**src/rtl/alu_seq_ctrl.sv**
```systemverilog
// Button-driven ALU sequencer: load A, load B, load op code, execute, hold the result.
// Optional button debounce is enabled by defining ALU_CTRL_DEBOUNCE_EN.

module alu #(
    parameter int NB_DATA = 8,
    parameter int NB_OP   = 6
) (
    input  logic [NB_DATA-1:0] i_dato_a,
    input  logic [NB_DATA-1:0] i_dato_b,
    input  logic [NB_OP-1:0]   i_operation,
    output logic [NB_DATA-1:0] o_result
);
    localparam logic [NB_OP-1:0] OP_ADD = NB_OP'(6'b100000);
    localparam logic [NB_OP-1:0] OP_SUB = NB_OP'(6'b100010);
    localparam logic [NB_OP-1:0] OP_AND = NB_OP'(6'b100100);
    localparam logic [NB_OP-1:0] OP_OR  = NB_OP'(6'b100101);
    localparam logic [NB_OP-1:0] OP_XOR = NB_OP'(6'b100110);
    localparam logic [NB_OP-1:0] OP_NOR = NB_OP'(6'b100111);

    always_comb begin
        o_result = '0;
        case (i_operation)
            OP_ADD:  o_result = i_dato_a + i_dato_b;
            OP_SUB:  o_result = i_dato_a - i_dato_b;
            OP_AND:  o_result = i_dato_a & i_dato_b;
            OP_OR:   o_result = i_dato_a | i_dato_b;
            OP_XOR:  o_result = i_dato_a ^ i_dato_b;
            OP_NOR:  o_result = ~(i_dato_a | i_dato_b);
            default: o_result = '0;
        endcase
    end
endmodule

module alu_btn_pulse #(
    parameter int DEB_CYCLES = 16
) (
    input  logic i_clk,
    input  logic i_rst_n,
    input  logic i_btn,
    output logic o_pulse
);
    logic       sync1;
    logic       sync2;
    logic       lvl;
    logic       prev;
    logic       arm;
    logic [1:0] rdy;

    // arm only after the synchronizer has flushed and seen the button low,
    // so a button held across reset release never fires
    always_ff @(posedge i_clk or negedge i_rst_n) begin
        if (!i_rst_n) begin
            sync1 <= 1'b0;
            sync2 <= 1'b0;
            prev  <= 1'b0;
            arm   <= 1'b0;
            rdy   <= 2'b00;
        end else begin
            sync1 <= i_btn;
            sync2 <= sync1;
            prev  <= lvl;
            rdy   <= {rdy[0], 1'b1};
            if (rdy[1] && !sync2)
                arm <= 1'b1;
        end
    end

`ifdef ALU_CTRL_DEBOUNCE_EN
    localparam int CNT_W = $clog2(DEB_CYCLES + 1);

    logic             deb;
    logic [CNT_W-1:0] cnt;

    always_ff @(posedge i_clk or negedge i_rst_n) begin
        if (!i_rst_n) begin
            deb <= 1'b0;
            cnt <= '0;
        end else if (sync2 != deb) begin
            if (cnt == CNT_W'(DEB_CYCLES - 1)) begin
                deb <= sync2;
                cnt <= '0;
            end else begin
                cnt <= cnt + 1'b1;
            end
        end else begin
            cnt <= '0;
        end
    end

    assign lvl = deb;
`else
    assign lvl = sync2;
`endif

    assign o_pulse = lvl && !prev && arm;

    if (DEB_CYCLES < 1) begin : g_deb_chk
        $error("DEB_CYCLES must be at least 1");
    end
endmodule

module alu_seq_ctrl #(
    parameter int NB_DATA    = 8,
    parameter int NB_OP      = 6,
    parameter int DEB_CYCLES = 16
) (
    input  logic               i_clk,
    input  logic               i_rst_n,
    input  logic [NB_DATA-1:0] i_sw,
    input  logic               i_btn_a,
    input  logic               i_btn_b,
    input  logic               i_btn_op,
    input  logic               i_btn_clr,
    output logic [NB_DATA-1:0] o_result,
    output logic               o_done,
    output logic               o_err,
    output logic [2:0]         o_state
);
    typedef enum logic [2:0] {
        IDLE   = 3'd0,
        HAVE_A = 3'd1,
        HAVE_B = 3'd2,
        EXEC   = 3'd3,
        DONE   = 3'd4,
        ERR    = 3'd5
    } state_t;

    state_t             state;
    logic [NB_DATA-1:0] reg_a;
    logic [NB_DATA-1:0] reg_b;
    logic [NB_OP-1:0]   reg_op;
    logic [NB_DATA-1:0] alu_res;
    logic               a_p;
    logic               b_p;
    logic               op_p;
    logic               clr_p;

    function automatic logic is_supported(input logic [NB_OP-1:0] op);
        case (op)
            NB_OP'(6'b100000), NB_OP'(6'b100010), NB_OP'(6'b100100),
            NB_OP'(6'b100101), NB_OP'(6'b100110), NB_OP'(6'b100111):
                is_supported = 1'b1;
            default:
                is_supported = 1'b0;
        endcase
    endfunction

    alu_btn_pulse #(.DEB_CYCLES(DEB_CYCLES)) u_pulse_a (
        .i_clk(i_clk), .i_rst_n(i_rst_n), .i_btn(i_btn_a), .o_pulse(a_p));
    alu_btn_pulse #(.DEB_CYCLES(DEB_CYCLES)) u_pulse_b (
        .i_clk(i_clk), .i_rst_n(i_rst_n), .i_btn(i_btn_b), .o_pulse(b_p));
    alu_btn_pulse #(.DEB_CYCLES(DEB_CYCLES)) u_pulse_op (
        .i_clk(i_clk), .i_rst_n(i_rst_n), .i_btn(i_btn_op), .o_pulse(op_p));
    alu_btn_pulse #(.DEB_CYCLES(DEB_CYCLES)) u_pulse_clr (
        .i_clk(i_clk), .i_rst_n(i_rst_n), .i_btn(i_btn_clr), .o_pulse(clr_p));

    alu #(.NB_DATA(NB_DATA), .NB_OP(NB_OP)) u_alu (
        .i_dato_a    (reg_a),
        .i_dato_b    (reg_b),
        .i_operation (reg_op),
        .o_result    (alu_res)
    );

    // clr outranks every load; operand registers and o_result survive it
    always_ff @(posedge i_clk or negedge i_rst_n) begin
        if (!i_rst_n) begin
            state    <= IDLE;
            reg_a    <= '0;
            reg_b    <= '0;
            reg_op   <= '0;
            o_result <= '0;
            o_done   <= 1'b0;
            o_err    <= 1'b0;
        end else if (clr_p) begin
            state  <= IDLE;
            o_done <= 1'b0;
            o_err  <= 1'b0;
        end else begin
            case (state)
                IDLE: begin
                    if (a_p) begin
                        reg_a <= i_sw;
                        state <= HAVE_A;
                    end
                end
                HAVE_A: begin
                    if (b_p) begin
                        reg_b <= i_sw;
                        state <= HAVE_B;
                    end else if (a_p) begin
                        reg_a <= i_sw;
                    end
                end
                HAVE_B: begin
                    if (op_p) begin
                        reg_op <= i_sw[NB_OP-1:0];
                        if (is_supported(i_sw[NB_OP-1:0])) begin
                            state <= EXEC;
                        end else begin
                            state <= ERR;
                            o_err <= 1'b1;
                        end
                    end
                end
                EXEC: begin
                    o_result <= alu_res;
                    o_done   <= 1'b1;
                    state    <= DONE;
                end
                DONE, ERR: begin
                    if (a_p) begin
                        reg_a  <= i_sw;
                        o_done <= 1'b0;
                        o_err  <= 1'b0;
                        state  <= HAVE_A;
                    end
                end
                default: state <= IDLE;
            endcase
        end
    end

    assign o_state = state;
endmodule
```
**config.mk**
```make
export PLATFORM = asap7
export DESIGN_NAME = alu_seq_ctrl
export DESIGN_NICKNAME = d
export VERILOG_FILES = /design/src/rtl/alu_seq_ctrl.sv
export SDC_FILE = /design/constraint.sdc
export NUM_CORES = 1
export LEC_CHECK = 0
export BUFFER_PORTS_ARGS = -buffer_cell BUFx4_ASAP7_75t_R
export CORE_ASPECT_RATIO = 0.75
export CORE_MARGIN = 0.5
export CORE_UTILIZATION = 40
export CORNER = WC
export DETAILED_ROUTE_END_ITERATION = 8
export REMOVE_ABC_BUFFERS = 1
export SYNTH_ARGS = -nofsm -noshare
export SYNTH_HDL_FRONTEND = slang
export SYNTH_SLANG_ARGS = --single-unit
```
**constraint.sdc**
```tcl
# times in ps, capacitances in fF
create_clock -name i_clk -period 720 [get_ports i_clk]
set_input_delay 72 -clock i_clk [delete_from_list [all_inputs] [get_ports i_clk]]
set_output_delay 72 -clock i_clk [all_outputs]
set_load 3 [all_outputs]
```
Word level (Yosys, flattened, before mapping)
Cells that the tools add are included.
{ "word_totals": {"output_inout_bits": 13, "ff_bits": 59, "wordCells": 112, "input_bits": 14} }
{ "op_classes": {"mux": 21, "reduce_logical": 34, "add_sub_neg": 2, "eq_ne": 23, "n_bitwise": 5} }
{ "ops": {"columns": ["operator", "n"], "rows": [
  ["== test 6 bit (second input constant)", 12],
  ["case mux 8 bit (6 select lines)", 1],
  ["two-way mux 8 bit", 2],
  ["case mux 8 bit (2 select lines)", 1],
  ["two-way mux 3 bit", 5],
  ["logical AND 1 bit", 12],
  ["!= test 3 bit (second input constant)", 4],
  ["case mux 3 bit (4 select lines)", 1],
  ["AND reduction 3 bit", 4],
  ["two-way mux 1 bit", 9],
  ["adder 8 bit", 1],
  ["AND 8 bit", 1],
  ["logical NOT 1 bit", 8],
  ["NOT 8 bit", 1],
  ["bitwise OR 8 bit", 1],
  ["subtractor 8 bit", 1],
  ["bitwise XOR 8 bit", 1],
  ["== test 3 x 2 -> 1 bit (second input constant)", 2],
  ["== test 3 bit (second input constant)", 2],
  ["nonzero test 3 bit", 2],
  ["OR reduction 6 bit", 1],
  ["case mux 1 bit (2 select lines)", 2],
  ["AND reduction 2 bit", 2],
  ["AND reduction 4 bit", 1],
  ["8 further kinds", 8]
]} }

Logic depth before layout (Yosys ltp)
Gate-level depths: netlist of run 1.
{ "depth": {"depth_word": 10, "depth_mapped": 11, "ltp_nobuf": 10} }

By module
Synthesis of run 1 repeated with hierarchy kept, for this count alone.
{ "hier_totals": {"hier_cells": 436, "hier_area_um2": 58.830} }
{ "by_module_without_submodules": {"columns": ["module", "area_each_um2", "seq_area_each_um2", "cells_per_inst", "instances"], "rows": [
  ["alu_seq_ctrl", 25.471, 13.268, 174, 1],
  ["alu", 21.928, 0.000, 210, 1],
  ["alu_btn_pulse", 2.858, 2.274, 13, 4]
]} }

Least setup slack after synthesis of run 1
Ideal clock, no wire load.
{ "synth_path": {"path_kind": "flip-flop to flip-flop", "startpoint": "register reg_op[0]", "endpoint": "register o_result[4]", "stages_incl_launch_ff": 12, "setup_slack_ps": 101.1, "required_time_ps": 685.7, "period_less_slack_ps": 618.9, "arrival_ps": 584.6, "path_cell_list": "DFFASRHQNx1 > NAND2x1 > OR5x1 > BUFx6f > AOI221x1 > FAx1 > OA211x2 > OR3x1 > AO21x1 > NAND3x1 > AND3x1 > OA22x2"} }
{ "synth_via": {"elab_chain_cells": 2, "elab_cells_between_ends": 7, "cone_classes": "eq/ne (6); mux (1)"} }
{ "synth_lines": {"columns": ["item", "line", "rtl"], "rows": [
  ["start, declared", "131", "logic [NB_OP-1:0] reg_op;"],
  ["start signal, assigned", "196", "reg_op <= i_sw[NB_OP-1:0];"],
  ["== test 6 bit", "22", "case (i_operation)"],
  ["case mux 8 bit (6 select lines) *", "22", null],
  ["end signal, assigned", "206", "o_result <= alu_res;"],
  ["end, declared", "114", "output logic [NB_DATA-1:0] o_result,"]
]} }
Every way passes the cells marked *; elsewhere a longest branch is shown, timed or not.
A chain may end at the register's enable or synchronous reset.

Worst setup path after layout of run 1
Same ends and word-level chain as after synthesis.

==> results of run 1 <==
-- sequential cells by signal, summed over array words and instances (netlist names), 3 cells and up --
signal,flops
o_state,3
o_result,8
reg_op,6
reg_a,8
reg_b,8
-- cells in the mapped netlist (3+ instances only) --
cell	count	area (um2)
AO211x2	3	0.6998
OAI21x1	7	0.8165
XNOR2x2	11	1.764
AO221x1	6	0.8748
AND4x1	6	0.6124
OA211x2	6	0.6998
AOI21x1	7	0.8165
INVx1	52	2.274
OR3x1	17	1.487
AO32x1	4	0.4666
OA21x2	17	1.735
AO21x1	38	3.324
OR2x2	6	0.5249
AOI221x1	4	0.8165
OR4x1	11	1.123
OR5x1	3	0.3499
NOR2x1	18	1.575
BUFx2	18	1.312
AND3x1	17	1.487
NAND2x1	21	1.837
DFFASRHQNx1	53	20.09
AND2x2	25	2.187
-- cell usage in the layout, fill, tap and decap left out, types with 7 or more instances in the layout --
cell type and instances:
OR4x1 11, OA21x2 17, NAND2x1 21, AND2x2 25
AND3x1 17, AOI21x1 7, DFFASRHQNx1 53, XNOR2x2 11
OR3x1 17, OAI21x1 7, AO21x1 38, INVx1 52
TIEHIx1 54, NOR2x1 18, BUFx2 9, BUFx4 31
-- path summary, 6_finish.rpt --
path,start,endpoint,cells past startpoint
max,reg_op[0]$_DFFE_PN0P_,o_result[4]$_DFFE_PN0P_,10
min,i_btn_clr,u_pulse_clr.sync1$_DFF_PN0_,2
max reg2reg,reg_op[0]$_DFFE_PN0P_,o_result[4]$_DFFE_PN0P_,10
min reg2reg,u_pulse_clr.rdy[0]$_DFF_PN0_,u_pulse_a.rdy[1]$_DFF_PN0_,1
max in group asynchronous,i_rst_n,u_pulse_clr.arm$_DFFE_PN0P_,1
min in group asynchronous,i_rst_n,reg_b[2]$_DFFE_PN0P_,1
-- power by group through the flow --
stage               Combinational, W  Clock (W)  Sequential, W
finish                      0.000276  0.0000353       0.000134
global route                0.000287  0.0000379       0.000136
CTS                         0.000274  0.0000359       0.000134
detailed placement          0.000273          0       0.000136
global placement            0.000272          0       0.000135
floorplan                   0.000228          0       0.000131
-- cells by family (layout without fill, tap and decap cells) --
kind of cell               after synthesis  in the layout  share of synthesized area
xor gates and xnor gates                12             12                    0.03837
adders and majority gates                2              2                   0.006686
AOI/OAI and AO/OA                      103            103                     0.2369
and+or+nand+nor                        130            130                     0.2422
DFF                                     53             53                     0.4006
buffers and inverters                   71             94                    0.07442
other                                    1             54                  0.0008721
-- metal layers --
| layer | up-vias | global-route usage | routed length [um] |
|---|---|---|---|
| M1 | 1382 | - | - |
| M2 | 2080 | 0.2370 | 473 |
| M3 | 220 | 0.1574 | 465 |
| M4 | 34 | 0.02722 | 99 |
| M5 | 0 | 0.01563 | 17 |
| M6 | 0 | 0 | 0 |
| M7 | - | 0 | 0 |
-- area by class of cell --
cell class	count	area [um2]	area share
multi-input combinational	247	26.29	0.4608
sequential	53	20.09	0.3522
timing repair buffer	34	3.237	0.05673
tie	54	2.362	0.04140
inverter	52	2.274	0.03987
tap	70	2.041	0.03578
clock buffer	6	0.5832	0.01022
clock inverter	2	0.1750	0.003067
-- through the flow --
step	total power [W]	cells	hold slack, ps	utilization
finish	0.0004447	518	13.72	0.4697
CTS	0.0004440	518	13.61	0.4697
floorplan	0.0003590	406	43.75	-
global placement	0.0004072	506	67.30	0.4611
global route	0.0004614	518	10.19	0.4697
detailed placement	0.0004088	506	67.74	0.4611
-- timing repair --
item / CTS / global route
endpoints found under the hold margin: 4 / 0
resized for setup: 0 / 0
setup buffers: 0 / 0
hold buffers: 4 / 0
==> results by group, run 1 <==
Run status
  • Status: complete, no violations

Power
  • Pint: 0.0002506 W
  • Clock power frac: 0.079
  • Worst vdd ir: 1.701 mV
  • Switching component of the power: 0.0001935 W
  • Sequential share of power: 0.301
  • Leakage: 519.9 nW
  • PD cells: 7795 nW/um2
  • Sw Ratio: 0.4352
  • Comb pwr share: 0.620

Setup path
  • CP Launch Type: flop
  • Buf/Inv on CP: 0
  • Largest stage delay, worst path: 125 ps
  • CP Class: reg -> reg
  • WP data arrival: 727 ps
  • Critical Path Sink Type: flop
  • CP required: 783 ps
  • Crit path cell chain: NAND2x1 -> OR5x1 -> AOI221x1 -> FAx1 -> OA211x2 -> OR3x1 -> AO21x1 -> NAND3x1 -> AND3x1 -> OA22x2
  • CP Max Fanout: 7
  • Top delay family on crit path: simple AND/OR/NAND/NOR gates
  • Reg-to-reg slack, setup: 55 ps
  • CP max-delay cell: DFFASRHQNx1

Drt
  • Detailed Routing Iterations Pass 1: 4
  • Drt drc: 0
  • Starting DRC count in detailed routing: 107
  • Routed len/inst: 2.037 um
  • Total Wirelength: 1055 um
  • DR vias: 3716
  • Via/cell ratio: 7.174
  • Post-route ant nets: 0

Timing
  • Max Slew Vio Count: 0
  • Relative slew slack: 0.3773
  • Final hold viol count: 0
  • RSZ-0062 raised after global routing: false
  • Setup_tns: 0 ps
  • Final setup fails: 0
  • Fmax: 1504 MHz
  • PnR worst setup slack: 55.20 ps
  • Period minus WS final: 664.8 ps
  • Crit share post-route: 0.9233
  • Worst slew pin tran: 199.3 ps
  • Clock skew: 6.743 ps

Placed design
  • GP Congestion: 0.5365
  • Port buffer count: 26
  • Final HPWL DP: 788.4 um
  • Post-Place Setup Slack: 61.87 ps
  • Placed cell area: 56.00 um2

Clock tree
  • Clock Tree Root: BUFx4
  • H-tree Lvls: 2
  • CTS tree: built
  • Clk buf depth: 2
  • CTS buffer count: 5
  • Clk sink count: 53
  • Clock latency on the worst-skew pair: 88 ps
  • Clock Pin Slew Worst Setup and Hold Paths: 48 ps

Final layout
  • # diodes: 0
  • Share of cells above drive strength 1: 0.2656
  • Final net count: 462
  • Fillers: 644
  • P&R area growth vs syn: 13.75%
  • Final Instance Area: 57.05 um2

GRT
  • Global-route wire length before repair: 1643 um
  • Gr usage total: 0.08899
  • Pin count of the biggest net entering global routing: 54
  • Vias in the first global route: 3250
  • Gr ovfl total: 0

Synth
  • Yosys synthesis warning count: 1
  • Main flop type after synthesis: DFFASRHQNx1
  • Async SR Flop Fraction: 1.000
  • Seq/Total Area, Yosys: 0.4006
  • Syn Area/Cell: 0.1348 um2
  • Mapped Cells: 372
  • Synth Cell Area: 50.16 um2
  • Unique masters post-synth: 39
  • #FFs+latches synth: 53

Floorplanning
  • Core Region: 121.5 um2
  • Overall die height: 10.70 um
  • Die width: 13.93 um
  • Initial Utilization: 0.4130
  • I/O pin total: 27
  • # rows: 35
  • Die area: 149.0 um2

Run
  • Max-cap violations: 0

Min path
  • Hold crit path type: in -> reg
Power figures use the tool's default switching activity.
==> run 2: changes to the inputs <==
--- a/config.mk
+++ b/config.mk
@@ -5,12 +5,13 @@
 export SDC_FILE = /design/constraint.sdc
 export NUM_CORES = 1
 export LEC_CHECK = 0
-export BUFFER_PORTS_ARGS = -buffer_cell BUFx4_ASAP7_75t_R
 export CORE_ASPECT_RATIO = 0.75
 export CORE_MARGIN = 0.5
 export CORE_UTILIZATION = 40
 export CORNER = WC
 export DETAILED_ROUTE_END_ITERATION = 8
+export DONT_BUFFER_PORTS = 1
+export HOLD_SLACK_MARGIN = 5.0
 export REMOVE_ABC_BUFFERS = 1
 export SYNTH_ARGS = -nofsm -noshare
 export SYNTH_HDL_FRONTEND = slang
==> run 2 against run 1 <==
Clock power rose by 5.7%. Worst setup slack got worse by 8.0 ps. Core utilization fell by 0.74 points. Final cell count fell by 1.4%. Critical endpoint unchanged. Largest cell class unchanged. Largest power group unchanged.
==> results by group, run 2 (synthesized netlist as in run 1, its figures left out) <==
Run status
  • Status: complete, no violations

Clock tree
  • Clock Pin Slew Worst Setup and Hold Paths: 50 ps
  • Hold_buf cts: 22
  • H-tree Lvls: 2
  • Post-CTS Setup Inserts: 0
  • Clock Tree Root: BUFx4
  • Clock latency on the worst-skew pair: 89 ps
  • Clk sink count: 53
  • CTS buffer count: 5
  • CTS tree: built
  • Clk buf depth: 2

Setup path
  • WP data arrival: 736 ps
  • Critical Path Sink Type: flop
  • CP Class: reg -> reg
  • CP required: 783 ps
  • CP Max Fanout: 7
  • CP Launch Type: flop

Timing
  • Relative slew slack: 0.4579
  • Period minus WS final: 672.8 ps
  • Setup_tns: 0 ps
  • RSZ-0062 raised after global routing: false
  • Crit share post-route: 0.9344
  • Fmax: 1486 MHz
  • Max Slew Vio Count: 0
  • Worst slew pin tran: 173.5 ps
  • Final hold viol count: 0
  • Final setup fails: 0
  • PnR worst setup slack: 47.24 ps
  • Clock skew: 6.084 ps

Floorplanning
  • Die width: 13.93 um
  • I/O pin total: 27
  • Core Region: 121.5 um2
  • Overall die height: 10.70 um
  • # rows: 35
  • Initial Utilization: 0.4130
  • Die area: 149.0 um2

Drt
  • Total Wirelength: 1044 um
  • DR vias: 3745
  • Detailed Routing Iterations Pass 1: 4
  • Routed len/inst: 2.043 um
  • Drt drc: 0
  • Via/cell ratio: 7.329
  • Post-route ant nets: 0
  • Starting DRC count in detailed routing: 111

Final layout
  • Share of cells above drive strength 1: 0.2540
  • P&R area growth vs syn: 11.95%
  • Final Instance Area: 56.15 um2
  • Fin cells: 511
  • # diodes: 0
  • Final net count: 455
  • Top Registers: o_result (8), reg_a (8), reg_b (8)
  • Commonest non-fill, non-tap cell in the layout: TIEHIx1
  • Commonest cells after routing, fill and taps aside: 54 x TIEHIx1, 53 x DFFASRHQNx1, 52 x INVx1

Power
  • Leakage: 492.7 nW
  • PD cells: 7686 nW/um2
  • Worst vdd ir: 1.707 mV
  • Pwr Total: 0.0004316 W

Placed design
  • Placed cell count: 481
  • Post-Place Setup Slack: 58.68 ps
  • Port buffer count: 0
  • Placed cell area: 53.42 um2
  • GP Congestion: 0.5455
  • Final HPWL DP: 758 um

GRT
  • Global-route wire length before repair: 1626 um
  • Gr usage total: 0.08735
  • Pin count of the biggest net entering global routing: 54
  • Gr ovfl total: 0
  • Vias in the first global route: 3210

Run
  • Max-cap violations: 0

Min path
  • Hold crit path type: in -> async
==> run 2: cell count changes in the layout (fill, tap and decap cells not counted) <==
| cell | change |
|---|---|
| BUFx2 | +17 |
| BUFx4 | -26 |
| BUFx8 | +1 |
| CKINVDCx5p33 | +1 |
| INVx3 | -1 |
| INVx4 | +1 |
==> run 2: stage by stage <==
step,hold WS (ps),utilization
2_1_floorplan,43.75,-
3_3_place_gp,45.93,0.4399
3_5_place_dp,45.81,0.4399
4_1_cts,7.664,0.4623
5_1_grt,7.043,0.4623
6_report,6.796,0.4623
==> run 2: final cells by class <==
class	instances	area (um2)
Clock buffer	5	0.5103
Clock inverter	3	0.5103
Fill cell	651	65.30
Inverter	52	2.274
Multi-Input combinational cell	247	26.29
Sequential cell	53	20.09
Tap cell	70	2.041
Tie cell	54	2.362
Timing Repair Buffer	27	2.070
==> run 2: final timing paths <==
path	startpoint	slack, ps	end	cells after the start
max	reg_op[0]$_DFFE_PN0P_	47	o_result[4]$_DFFE_PN0P_	10
min	i_rst_n	7	reg_a[2]$_DFFE_PN0P_	2
max reg2reg	reg_op[0]$_DFFE_PN0P_	47	o_result[4]$_DFFE_PN0P_	10
min reg2reg	u_pulse_clr.sync1$_DFF_PN0_	62	u_pulse_clr.lvl$_DFF_PN0_	1
max in group asynchronous	i_rst_n	661	reg_a[5]$_DFFE_PN0P_	2
min in group i_clk	i_sw[1]	10	reg_a[1]$_DFFE_PN0P_	2
==> run 2: power breakdown <==
group / total [W] / switching (W) / leakage, nW / internal, W
Combinational: 0.000261 / 0.000130 / 349 / 0.000130
Clock: 0.0000373 / 0.0000251 / 13.3 / 0.0000122
Sequential: 0.000134 / 0.0000364 / 130 / 0.0000970
==> run 2: metal layers <==
| metal | vias up | wire [um] | track usage |
|---|---|---|---|
| M7 | - | 0 | 0 |
| M6 | 0 | 0 | 0 |
| M5 | 0 | 20 | 0.01650 |
| M4 | 24 | 101 | 0.02322 |
| M3 | 210 | 465 | 0.1557 |
| M2 | 2143 | 456 | 0.2331 |
| M1 | 1368 | - | - |
==> run 2: worst max-delay path, cell delays in order (launching register included) <==
cell and delay, ps:
DFFASRHQNx1 125, NAND2x1 23, OR5x1 112, AOI221x1 55, FAx1 65, OA211x2 81
OR3x1 49, AO21x1 42, NAND3x1 25, AND3x1 38, OA22x2 32
